### src/rtl/qspi_flash_responder.sv
// QSPI flash responder: a small SPI/QSPI NOR-flash target model (RDID, RDSR, WREN,
// WRDI, WRVECR, PP, READ) backed by an internal byte array, oversampled on clk.
`timescale 1ns/1ps
module qspi_flash_responder #(
  parameter logic [23:0] ID_BYTES = 24'h20BA18,
  parameter int unsigned MEM_AW   = 8
) (
  input  logic       clk,
  input  logic       RESET,
  input  logic       SCK,
  input  logic       S,
  input  logic [3:0] dq_in,
  output logic [3:0] dq_out,
  output logic [3:0] dq_oe,
  output logic       quad,
  output logic       wel,
  output logic       cmd_strobe,
  output logic [7:0] last_cmd
);

  localparam logic [7:0] CmdRdid   = 8'h9F;
  localparam logic [7:0] CmdRdsr   = 8'h05;
  localparam logic [7:0] CmdWren   = 8'h06;
  localparam logic [7:0] CmdWrdi   = 8'h04;
  localparam logic [7:0] CmdWrvecr = 8'h61;
  localparam logic [7:0] CmdPp     = 8'h02;
  localparam logic [7:0] CmdRead   = 8'h03;

  typedef enum logic [2:0] {StIdle, StCmd, StAddr, StWdata, StRdata, StIgnore} state_e;

  // Synchronizers and edge history
  logic [1:0] sck_sync_q, s_sync_q;
  logic [3:0] dq_sync1_q, dq_sync2_q;
  logic       sck_prev_q, s_prev_q;
  logic       sck_rise, sck_fall, s_high, s_rise, s_fall;

  // Protocol state
  state_e      state_q, state_d;
  logic [7:0]  shift_q, shift_d;
  logic [3:0]  bit_cnt_q, bit_cnt_d;
  logic [1:0]  byte_cnt_q, byte_cnt_d;
  logic [23:0] addr_q, addr_d;
  logic [7:0]  out_sh_q, out_sh_d;
  logic [3:0]  out_cnt_q, out_cnt_d;
  logic [1:0]  id_idx_q, id_idx_d;
  logic        pend_wel_vld_q, pend_wel_vld_d, pend_wel_val_q, pend_wel_val_d;
  logic        pend_quad_vld_q, pend_quad_vld_d, pend_quad_val_q, pend_quad_val_d;
  logic        quad_q, quad_d, wel_q, wel_d, strobe_q, strobe_d;
  logic [7:0]  last_cmd_q, last_cmd_d;
  logic [3:0]  dq_out_q, dq_out_d, dq_oe_q, dq_oe_d;

  // Datapath helpers
  logic [3:0]  step, cnt_nxt, ocnt_nxt;
  logic [7:0]  shift_nxt, src_byte, cur_byte;
  logic        in_phase, byte_done;
  logic        mem_we;
  logic [7:0]  mem [0:(2**MEM_AW)-1];
  logic [7:0]  mem_rdata;

  // Bring asynchronous pins into the clk domain; s_prev is forced low in reset so a
  // chip select already held low after reset is not mistaken for a new falling edge.
  always_ff @(posedge clk) begin
    sck_sync_q <= {sck_sync_q[0], SCK};
    s_sync_q   <= {s_sync_q[0], S};
    dq_sync1_q <= dq_in;
    dq_sync2_q <= dq_sync1_q;
    sck_prev_q <= sck_sync_q[1];
    if (RESET) s_prev_q <= 1'b0;
    else       s_prev_q <= s_sync_q[1];
  end

  assign sck_rise = sck_sync_q[1] & ~sck_prev_q;
  assign sck_fall = ~sck_sync_q[1] & sck_prev_q;
  assign s_high   = s_sync_q[1];
  assign s_rise   = s_sync_q[1] & ~s_prev_q;
  assign s_fall   = ~s_sync_q[1] & s_prev_q;

  assign step      = quad_q ? 4'd4 : 4'd1;
  assign shift_nxt = quad_q ? {shift_q[3:0], dq_sync2_q} : {shift_q[6:0], dq_sync2_q[0]};
  assign cnt_nxt   = bit_cnt_q + step;
  assign ocnt_nxt  = out_cnt_q + step;
  assign in_phase  = (state_q == StCmd) || (state_q == StAddr) || (state_q == StWdata);
  assign byte_done = in_phase && sck_rise && (cnt_nxt == 4'd8);
  assign mem_rdata = mem[addr_q[MEM_AW-1:0]];
  assign cur_byte  = (out_cnt_q == 4'd0) ? src_byte : out_sh_q;

  // Select the byte the read phase is currently streaming out
  always_comb begin
    src_byte = mem_rdata;
    if (last_cmd_q == CmdRdid) begin
      unique case (id_idx_q)
        2'd0:    src_byte = ID_BYTES[23:16];
        2'd1:    src_byte = ID_BYTES[15:8];
        2'd2:    src_byte = ID_BYTES[7:0];
        default: src_byte = 8'h00;
      endcase
    end else if (last_cmd_q == CmdRdsr) begin
      src_byte = {6'b0, wel_q, 1'b0};
    end
  end

  // Next-state logic: command decode, address/data collection, read streaming, abort
  always_comb begin
    state_d         = state_q;
    shift_d         = shift_q;
    bit_cnt_d       = bit_cnt_q;
    byte_cnt_d      = byte_cnt_q;
    addr_d          = addr_q;
    out_sh_d        = out_sh_q;
    out_cnt_d       = out_cnt_q;
    id_idx_d        = id_idx_q;
    pend_wel_vld_d  = pend_wel_vld_q;
    pend_wel_val_d  = pend_wel_val_q;
    pend_quad_vld_d = pend_quad_vld_q;
    pend_quad_val_d = pend_quad_val_q;
    quad_d          = quad_q;
    wel_d           = wel_q;
    strobe_d        = 1'b0;
    last_cmd_d      = last_cmd_q;
    dq_out_d        = dq_out_q;
    dq_oe_d         = dq_oe_q;
    mem_we          = 1'b0;

    if (in_phase && sck_rise) begin
      shift_d   = shift_nxt;
      bit_cnt_d = byte_done ? 4'd0 : cnt_nxt;
    end

    unique case (state_q)
      StIdle: begin
        if (s_fall) begin
          state_d    = StCmd;
          shift_d    = 8'h00;
          bit_cnt_d  = 4'd0;
          byte_cnt_d = 2'd0;
          out_cnt_d  = 4'd0;
          id_idx_d   = 2'd0;
        end
      end
      StCmd: begin
        if (byte_done) begin
          strobe_d   = 1'b1;
          last_cmd_d = shift_nxt;
          case (shift_nxt)
            CmdRdid, CmdRdsr: state_d = StRdata;
            CmdWren: begin
              pend_wel_vld_d = 1'b1;
              pend_wel_val_d = 1'b1;
              state_d        = StIgnore;
            end
            CmdWrdi: begin
              pend_wel_vld_d = 1'b1;
              pend_wel_val_d = 1'b0;
              state_d        = StIgnore;
            end
            CmdWrvecr, CmdPp, CmdRead: begin
              // Program-type commands consume the latch when the select rises
              if (shift_nxt != CmdRead && wel_q) begin
                pend_wel_vld_d = 1'b1;
                pend_wel_val_d = 1'b0;
              end
              state_d = (shift_nxt == CmdWrvecr) ? StWdata : StAddr;
            end
            default: state_d = StIgnore;
          endcase
        end
      end
      StAddr: begin
        if (byte_done) begin
          addr_d     = {addr_q[15:0], shift_nxt};
          byte_cnt_d = byte_cnt_q + 2'd1;
          if (byte_cnt_q == 2'd2) state_d = (last_cmd_q == CmdRead) ? StRdata : StWdata;
        end
      end
      StWdata: begin
        if (byte_done) begin
          if (last_cmd_q == CmdPp) begin
            mem_we = wel_q;
            addr_d = addr_q + 24'd1;
          end else begin
            if (wel_q) begin
              pend_quad_vld_d = 1'b1;
              pend_quad_val_d = ~shift_nxt[7];
            end
            state_d = StIgnore;
          end
        end
      end
      StRdata: begin
        if (sck_fall) begin
          dq_oe_d  = quad_q ? 4'hF : 4'b0010;
          dq_out_d = quad_q ? cur_byte[7:4] : {2'b00, cur_byte[7], 1'b0};
          out_sh_d = quad_q ? {cur_byte[3:0], 4'h0} : {cur_byte[6:0], 1'b0};
          if (ocnt_nxt == 4'd8) begin
            out_cnt_d = 4'd0;
            addr_d    = addr_q + 24'd1;
            if (id_idx_q != 2'd3) id_idx_d = id_idx_q + 2'd1;
          end else begin
            out_cnt_d = ocnt_nxt;
          end
        end
      end
      StIgnore: state_d = StIgnore;
      default:  state_d = StIdle;
    endcase

    // Deferred register updates take effect only on the select rising edge
    if (s_rise) begin
      if (pend_wel_vld_d)  wel_d  = pend_wel_val_d;
      if (pend_quad_vld_d) quad_d = pend_quad_val_d;
      pend_wel_vld_d  = 1'b0;
      pend_quad_vld_d = 1'b0;
    end

    if (s_high) begin
      state_d = StIdle;
      dq_oe_d = 4'h0;
    end
  end

  // State register with synchronous reset
  always_ff @(posedge clk) begin
    if (RESET) begin
      state_q         <= StIdle;
      shift_q         <= 8'h00;
      bit_cnt_q       <= 4'd0;
      byte_cnt_q      <= 2'd0;
      addr_q          <= 24'h0;
      out_sh_q        <= 8'h00;
      out_cnt_q       <= 4'd0;
      id_idx_q        <= 2'd0;
      pend_wel_vld_q  <= 1'b0;
      pend_wel_val_q  <= 1'b0;
      pend_quad_vld_q <= 1'b0;
      pend_quad_val_q <= 1'b0;
      quad_q          <= 1'b0;
      wel_q           <= 1'b0;
      strobe_q        <= 1'b0;
      last_cmd_q      <= 8'h00;
      dq_out_q        <= 4'h0;
      dq_oe_q         <= 4'h0;
    end else begin
      state_q         <= state_d;
      shift_q         <= shift_d;
      bit_cnt_q       <= bit_cnt_d;
      byte_cnt_q      <= byte_cnt_d;
      addr_q          <= addr_d;
      out_sh_q        <= out_sh_d;
      out_cnt_q       <= out_cnt_d;
      id_idx_q        <= id_idx_d;
      pend_wel_vld_q  <= pend_wel_vld_d;
      pend_wel_val_q  <= pend_wel_val_d;
      pend_quad_vld_q <= pend_quad_vld_d;
      pend_quad_val_q <= pend_quad_val_d;
      quad_q          <= quad_d;
      wel_q           <= wel_d;
      strobe_q        <= strobe_d;
      last_cmd_q      <= last_cmd_d;
      dq_out_q        <= dq_out_d;
      dq_oe_q         <= dq_oe_d;
    end
  end

  // Byte array write port; contents survive reset
  always_ff @(posedge clk) begin
    if (mem_we && !RESET) mem[addr_q[MEM_AW-1:0]] <= shift_nxt;
  end

  assign dq_out     = dq_out_q;
  assign dq_oe      = dq_oe_q;
  assign quad       = quad_q;
  assign wel        = wel_q;
  assign cmd_strobe = strobe_q;
  assign last_cmd   = last_cmd_q;

endmodule

### config.mk
export PLATFORM = asap7
export DESIGN_NAME = qspi_flash_responder
export DESIGN_NICKNAME = d
export VERILOG_FILES = /design/src/rtl/qspi_flash_responder.sv
export SDC_FILE = /design/constraint.sdc
export NUM_CORES = 2
export LEC_CHECK = 0
export CORE_UTILIZATION = 30
export CORNER = TC
export DETAILED_ROUTE_END_ITERATION = 12
export DONT_BUFFER_PORTS = 1
export GPL_TIMING_DRIVEN = 1
export MAX_ROUTING_LAYER = M5
export SLEW_MARGIN = 15
export SYNTH_ARGS = -nofsm -noshare
export SYNTH_HDL_FRONTEND = slang
export SYNTH_SLANG_ARGS = --single-unit
### constraint.sdc
# times in ps, capacitances in fF
create_clock -name clk -period 728 [get_ports clk]
set_input_delay 109.2 -clock clk [delete_from_list [all_inputs] [get_ports clk]]
set_output_delay 109.2 -clock clk [all_outputs]
set_load 1 [all_outputs]
==> results.md <==
- Clock sinks: 2128
- Final Hold Fails: 0
- Detail-routed via count per cell: 8.779
- Worst skew pair latency: 133 ps
- Critical path's top delay family: compound AO/OA/AOI/OAI gates
- Crit-path max FO: 86
- RR Endpoint: out_sh_q[6]$_SDFFE_PP0P_
- # H-tree levels: 3
- Avg Cell Area, Syn: 0.1312 µm²
- Routed wire per std cell: 3.396 µm
- Max-slew violations: 28
- CP required: 844 ps
- Xor/xnor share of the synthesized area: 0.04326%
- I/O Pins: 27
- Leading area contributor after synthesis: DFFHQNx1
- Post-synthesis compound-gate area fraction: 28.46%
- CP Capture Type: flop
- Status: finished with violations
- Crit start category: flop
- P_leak: 1303 nW
- Synth top area share: 41.84%
- Die width: 72.31 µm
- Setup Viol. Count Final: 0
- Initial Utilization: 30.07%
- Clock Skew: 18.30 ps
- Synth Net Count: 11307
- Vias in the first global route: 81676
- DR pass1 iterations: 5
- Synth Flop Type: DFFHQNx1
- Crit-path slowest cell: DFFHQNx3
- WP buf/inv: 3
- CP Class: flop to flop
- Critical-path cell list: BUFx24 -> BUFx24 -> BUFx3 -> OR2x2 -> OA211x2 -> AOI211x1 -> OAI22x1 -> AO222x2 -> AO22x1 -> AOI221x1 -> OA211x2 -> AND2x2 -> OA31x2
- FP Rows: 260
- Total GRT Usage: 10.95%
- WL final: 38.32 mm
- IR drop worst, VDD: 3291 µV
- Worst Hold Class: primary input to flop
- Slew @ Worst Pin: 327.8 ps
- Violated checks: max-slew violations
- Iteration-0 DRC Markers: 2118
- Max incr delay on CP: 96 ps
- Via count: 99058
- CP Data Arrival Time: 816 ps
- # DRC: 0
- Synth-to-layout area growth: 1.660%
- Final #Nets: 10413
- Ys async rst share: 0%
- CTS Root Buffer Type: BUFx16f
- Crit path depth: 13
- Clock transition at path regs: 18 ps
- Detailed Place HPWL: 23.42 mm
- Synthesized flop and latch total: 2128
- Grt ovf: 0
- Sequential fraction of the synthesis area: 41.84%
- CTS Buf Count: 120
- Share of cells above drive strength 1: 38.47%
- Post-synthesis cell count: 11299
- RSZ-0062 raised after global routing: false
- F_max: 1.430 GHz
- Setup TNS: 0 ps
- Antenna cell count: 0
- Die area: 5228 µm²
- Setup slack, reg-to-reg: 29 ps
- FF-to-FF path depth: 13
- Simple-gate area share of the yosys netlist: 22.30%
- Pwr/cell area: 4922 nW/µm²
- Synth unique cells: 42
- Power Total: 7.420 mW
- Adder-cell share of the synthesized area: 0%
- CP endpoint: out_sh_q[6]$_SDFFE_PP0P_
- First-pass GRT wire length: 54.13 mm
- CTS tree: done
- Antenna Nets Post-Route: 0
- Ys Warns: 1
- Setup bufs post-CTS: 0
- Worst slew margin: -2.440%
- # port buffers: 0
- Tmin final: 699.5 ps
- Max_cap viols: 0
- Largest net degree at the start of global routing: 119
- Tcrit/Tclk final: 96.08%
- Synth top area cells: DFFHQNx1 (42%), NAND2x1 (15%), OA21x2 (14%)
- RePlAce Congestion: 0.6316
- Die Span Y: 72.31 µm
- Core region area: 4932 µm²
- Largest family of logic cells by synthesized area: compound AO/OA/AOI/OAI gates
- Clock tree buffer depth: 4
- Mapped cell area: 1483 µm²
state kept, by name, summed over array words and instances (netlist names), 3 cells and up, named ones only:
name / flops
addr_q: 8
bit_cnt_q: 4
dq_out: 4
dq_sync1_q: 4
dq_sync2_q: 4
last_cmd: 8
mem: 2048
out_cnt_q: 4
out_sh_q: 7
shift_q: 7
state_q: 3
logic make-up after synthesis:
kind of cell | Yosys count
compound gates | 3800
simple gates | 3759
flops | 2128
buf+inv | 1608
xor+xnor | 4
report_power, final:
part           internal [mW]  switching (mW)  leakage [nW]  total, mW
logic                  0.348           0.206           709      0.555
registers               3.48           0.131           489       3.61
clock network           1.98            1.27           105       3.25
total                   5.81            1.61          1300       7.42
through the flow:
| stage | worst slack [ps] | cells | hold slack, ps | utilization [%] | area, µm² |
|---|---|---|---|---|---|
| CTS | 101.0 | 11278 | 1.519 | 30.53 | 1506 |
| detailed placement | 94.86 | 11031 | 43.21 | 29.12 | 1436 |
| global placement | 96.80 | 11031 | 43.48 | 29.12 | 1436 |
| finish | 28.55 | 11284 | 33.17 | 30.57 | 1508 |
| global route | 45.25 | 11284 | 19.39 | 30.57 | 1508 |
| floorplan | 221.5 | 11299 | 42.40 | - | 1483 |
worst min-delay path, delay by kind of cell:
kind	cells	cell delay [ps]
buffers and inverters	4	66
cell usage in the layout, fill, tap and decap left out, types with 21 or more instances in the layout:
| cell type | instances |
|---|---|
| DFFHQNx1 | 2123 |
| AOI211x1 | 189 |
| OA221x2 | 32 |
| AND2x2 | 381 |
| OA211x2 | 553 |
| BUFx4f | 21 |
| BUFx24 | 124 |
| AO221x1 | 82 |
| OAI21x1 | 198 |
| AO21x1 | 441 |
| INVx1 | 367 |
| BUFx2 | 49 |
| OR3x1 | 297 |
| AND3x1 | 26 |
| BUFx3 | 98 |
| OAI22x1 | 36 |
| AO33x2 | 22 |
| AOI21x1 | 42 |
| OR2x2 | 416 |
| NAND2x1 | 2515 |
| BUFx6f | 67 |
| OA21x2 | 2106 |
| NOR2x1 | 32 |
| OR4x1 | 62 |
| OA33x2 | 56 |
| BUFx10 | 49 |
timing repair:
item | CTS | global route
endpoints found under the setup margin | 0 | 0
hold buffers | 28 | 0
endpoints found under the hold margin | 27 | 0
resized for setup | 0 | 0
worst min path at each step:
stage / end / cells after the start / start
floorplan: dq_sync2_q[0]$_DFF_P_ / 1 / dq_sync1_q[0]$_DFF_P_
global placement: sck_sync_q[1]$_DFF_P_ / 1 / sck_sync_q[0]$_DFF_P_
detailed placement: s_sync_q[1]$_DFF_P_ / 1 / s_sync_q[0]$_DFF_P_
CTS: sck_sync_q[0]$_DFF_P_ / 4 / SCK
global route: sck_sync_q[0]$_DFF_P_ / 4 / SCK
finish: sck_sync_q[0]$_DFF_P_ / 4 / SCK
final cells by class:
cell class / count / area (µm²)
inverter: 373 / 16.56
clock buffer: 199 / 64.84
sequential: 2128 / 620.7
timing repair buffer: 219 / 26.97
tap: 782 / 22.80
fill: 21214 / 3424
clock inverter: 20 / 2.391
multi-input combinational: 7563 / 753.3
routing by layer:
| metal | track usage [%] | vias up | wire length, µm |
|---|---|---|---|
| M7 | - | - | 0 |
| M6 | - | 0 | 0 |
| M5 | 0.8626 | 0 | 543 |
| M4 | 1.829 | 320 | 3393 |
| M3 | 16.82 | 4953 | 18150 |
| M2 | 21.39 | 57577 | 16230 |
| M1 | - | 36208 | - |
cells in the mapped netlist (4+ instances only):
library cell  number
AND2x2           381
AND3x1            26
AND4x1            14
AO211x2            6
AO21x1           441
AO221x1           82
AO22x1            13
AO32x1             8
AO33x2            22
AOI211x1         189
AOI21x1           42
BUFx2           1143
BUFx3             68
BUFx6f            24
DFFHQNx1        2128
INVx1            373
NAND2x1         2515
NOR2x1            32
OA211x2          553
OA21x2          2106
OA221x2           32
OA22x2             4
OA33x2            56
OAI21x1          198
OAI22x1           36
OR2x2            416
OR3x1            297
OR4x1             62
OR5x1             10
Note: power is estimated with default switching activity, not from simulation.
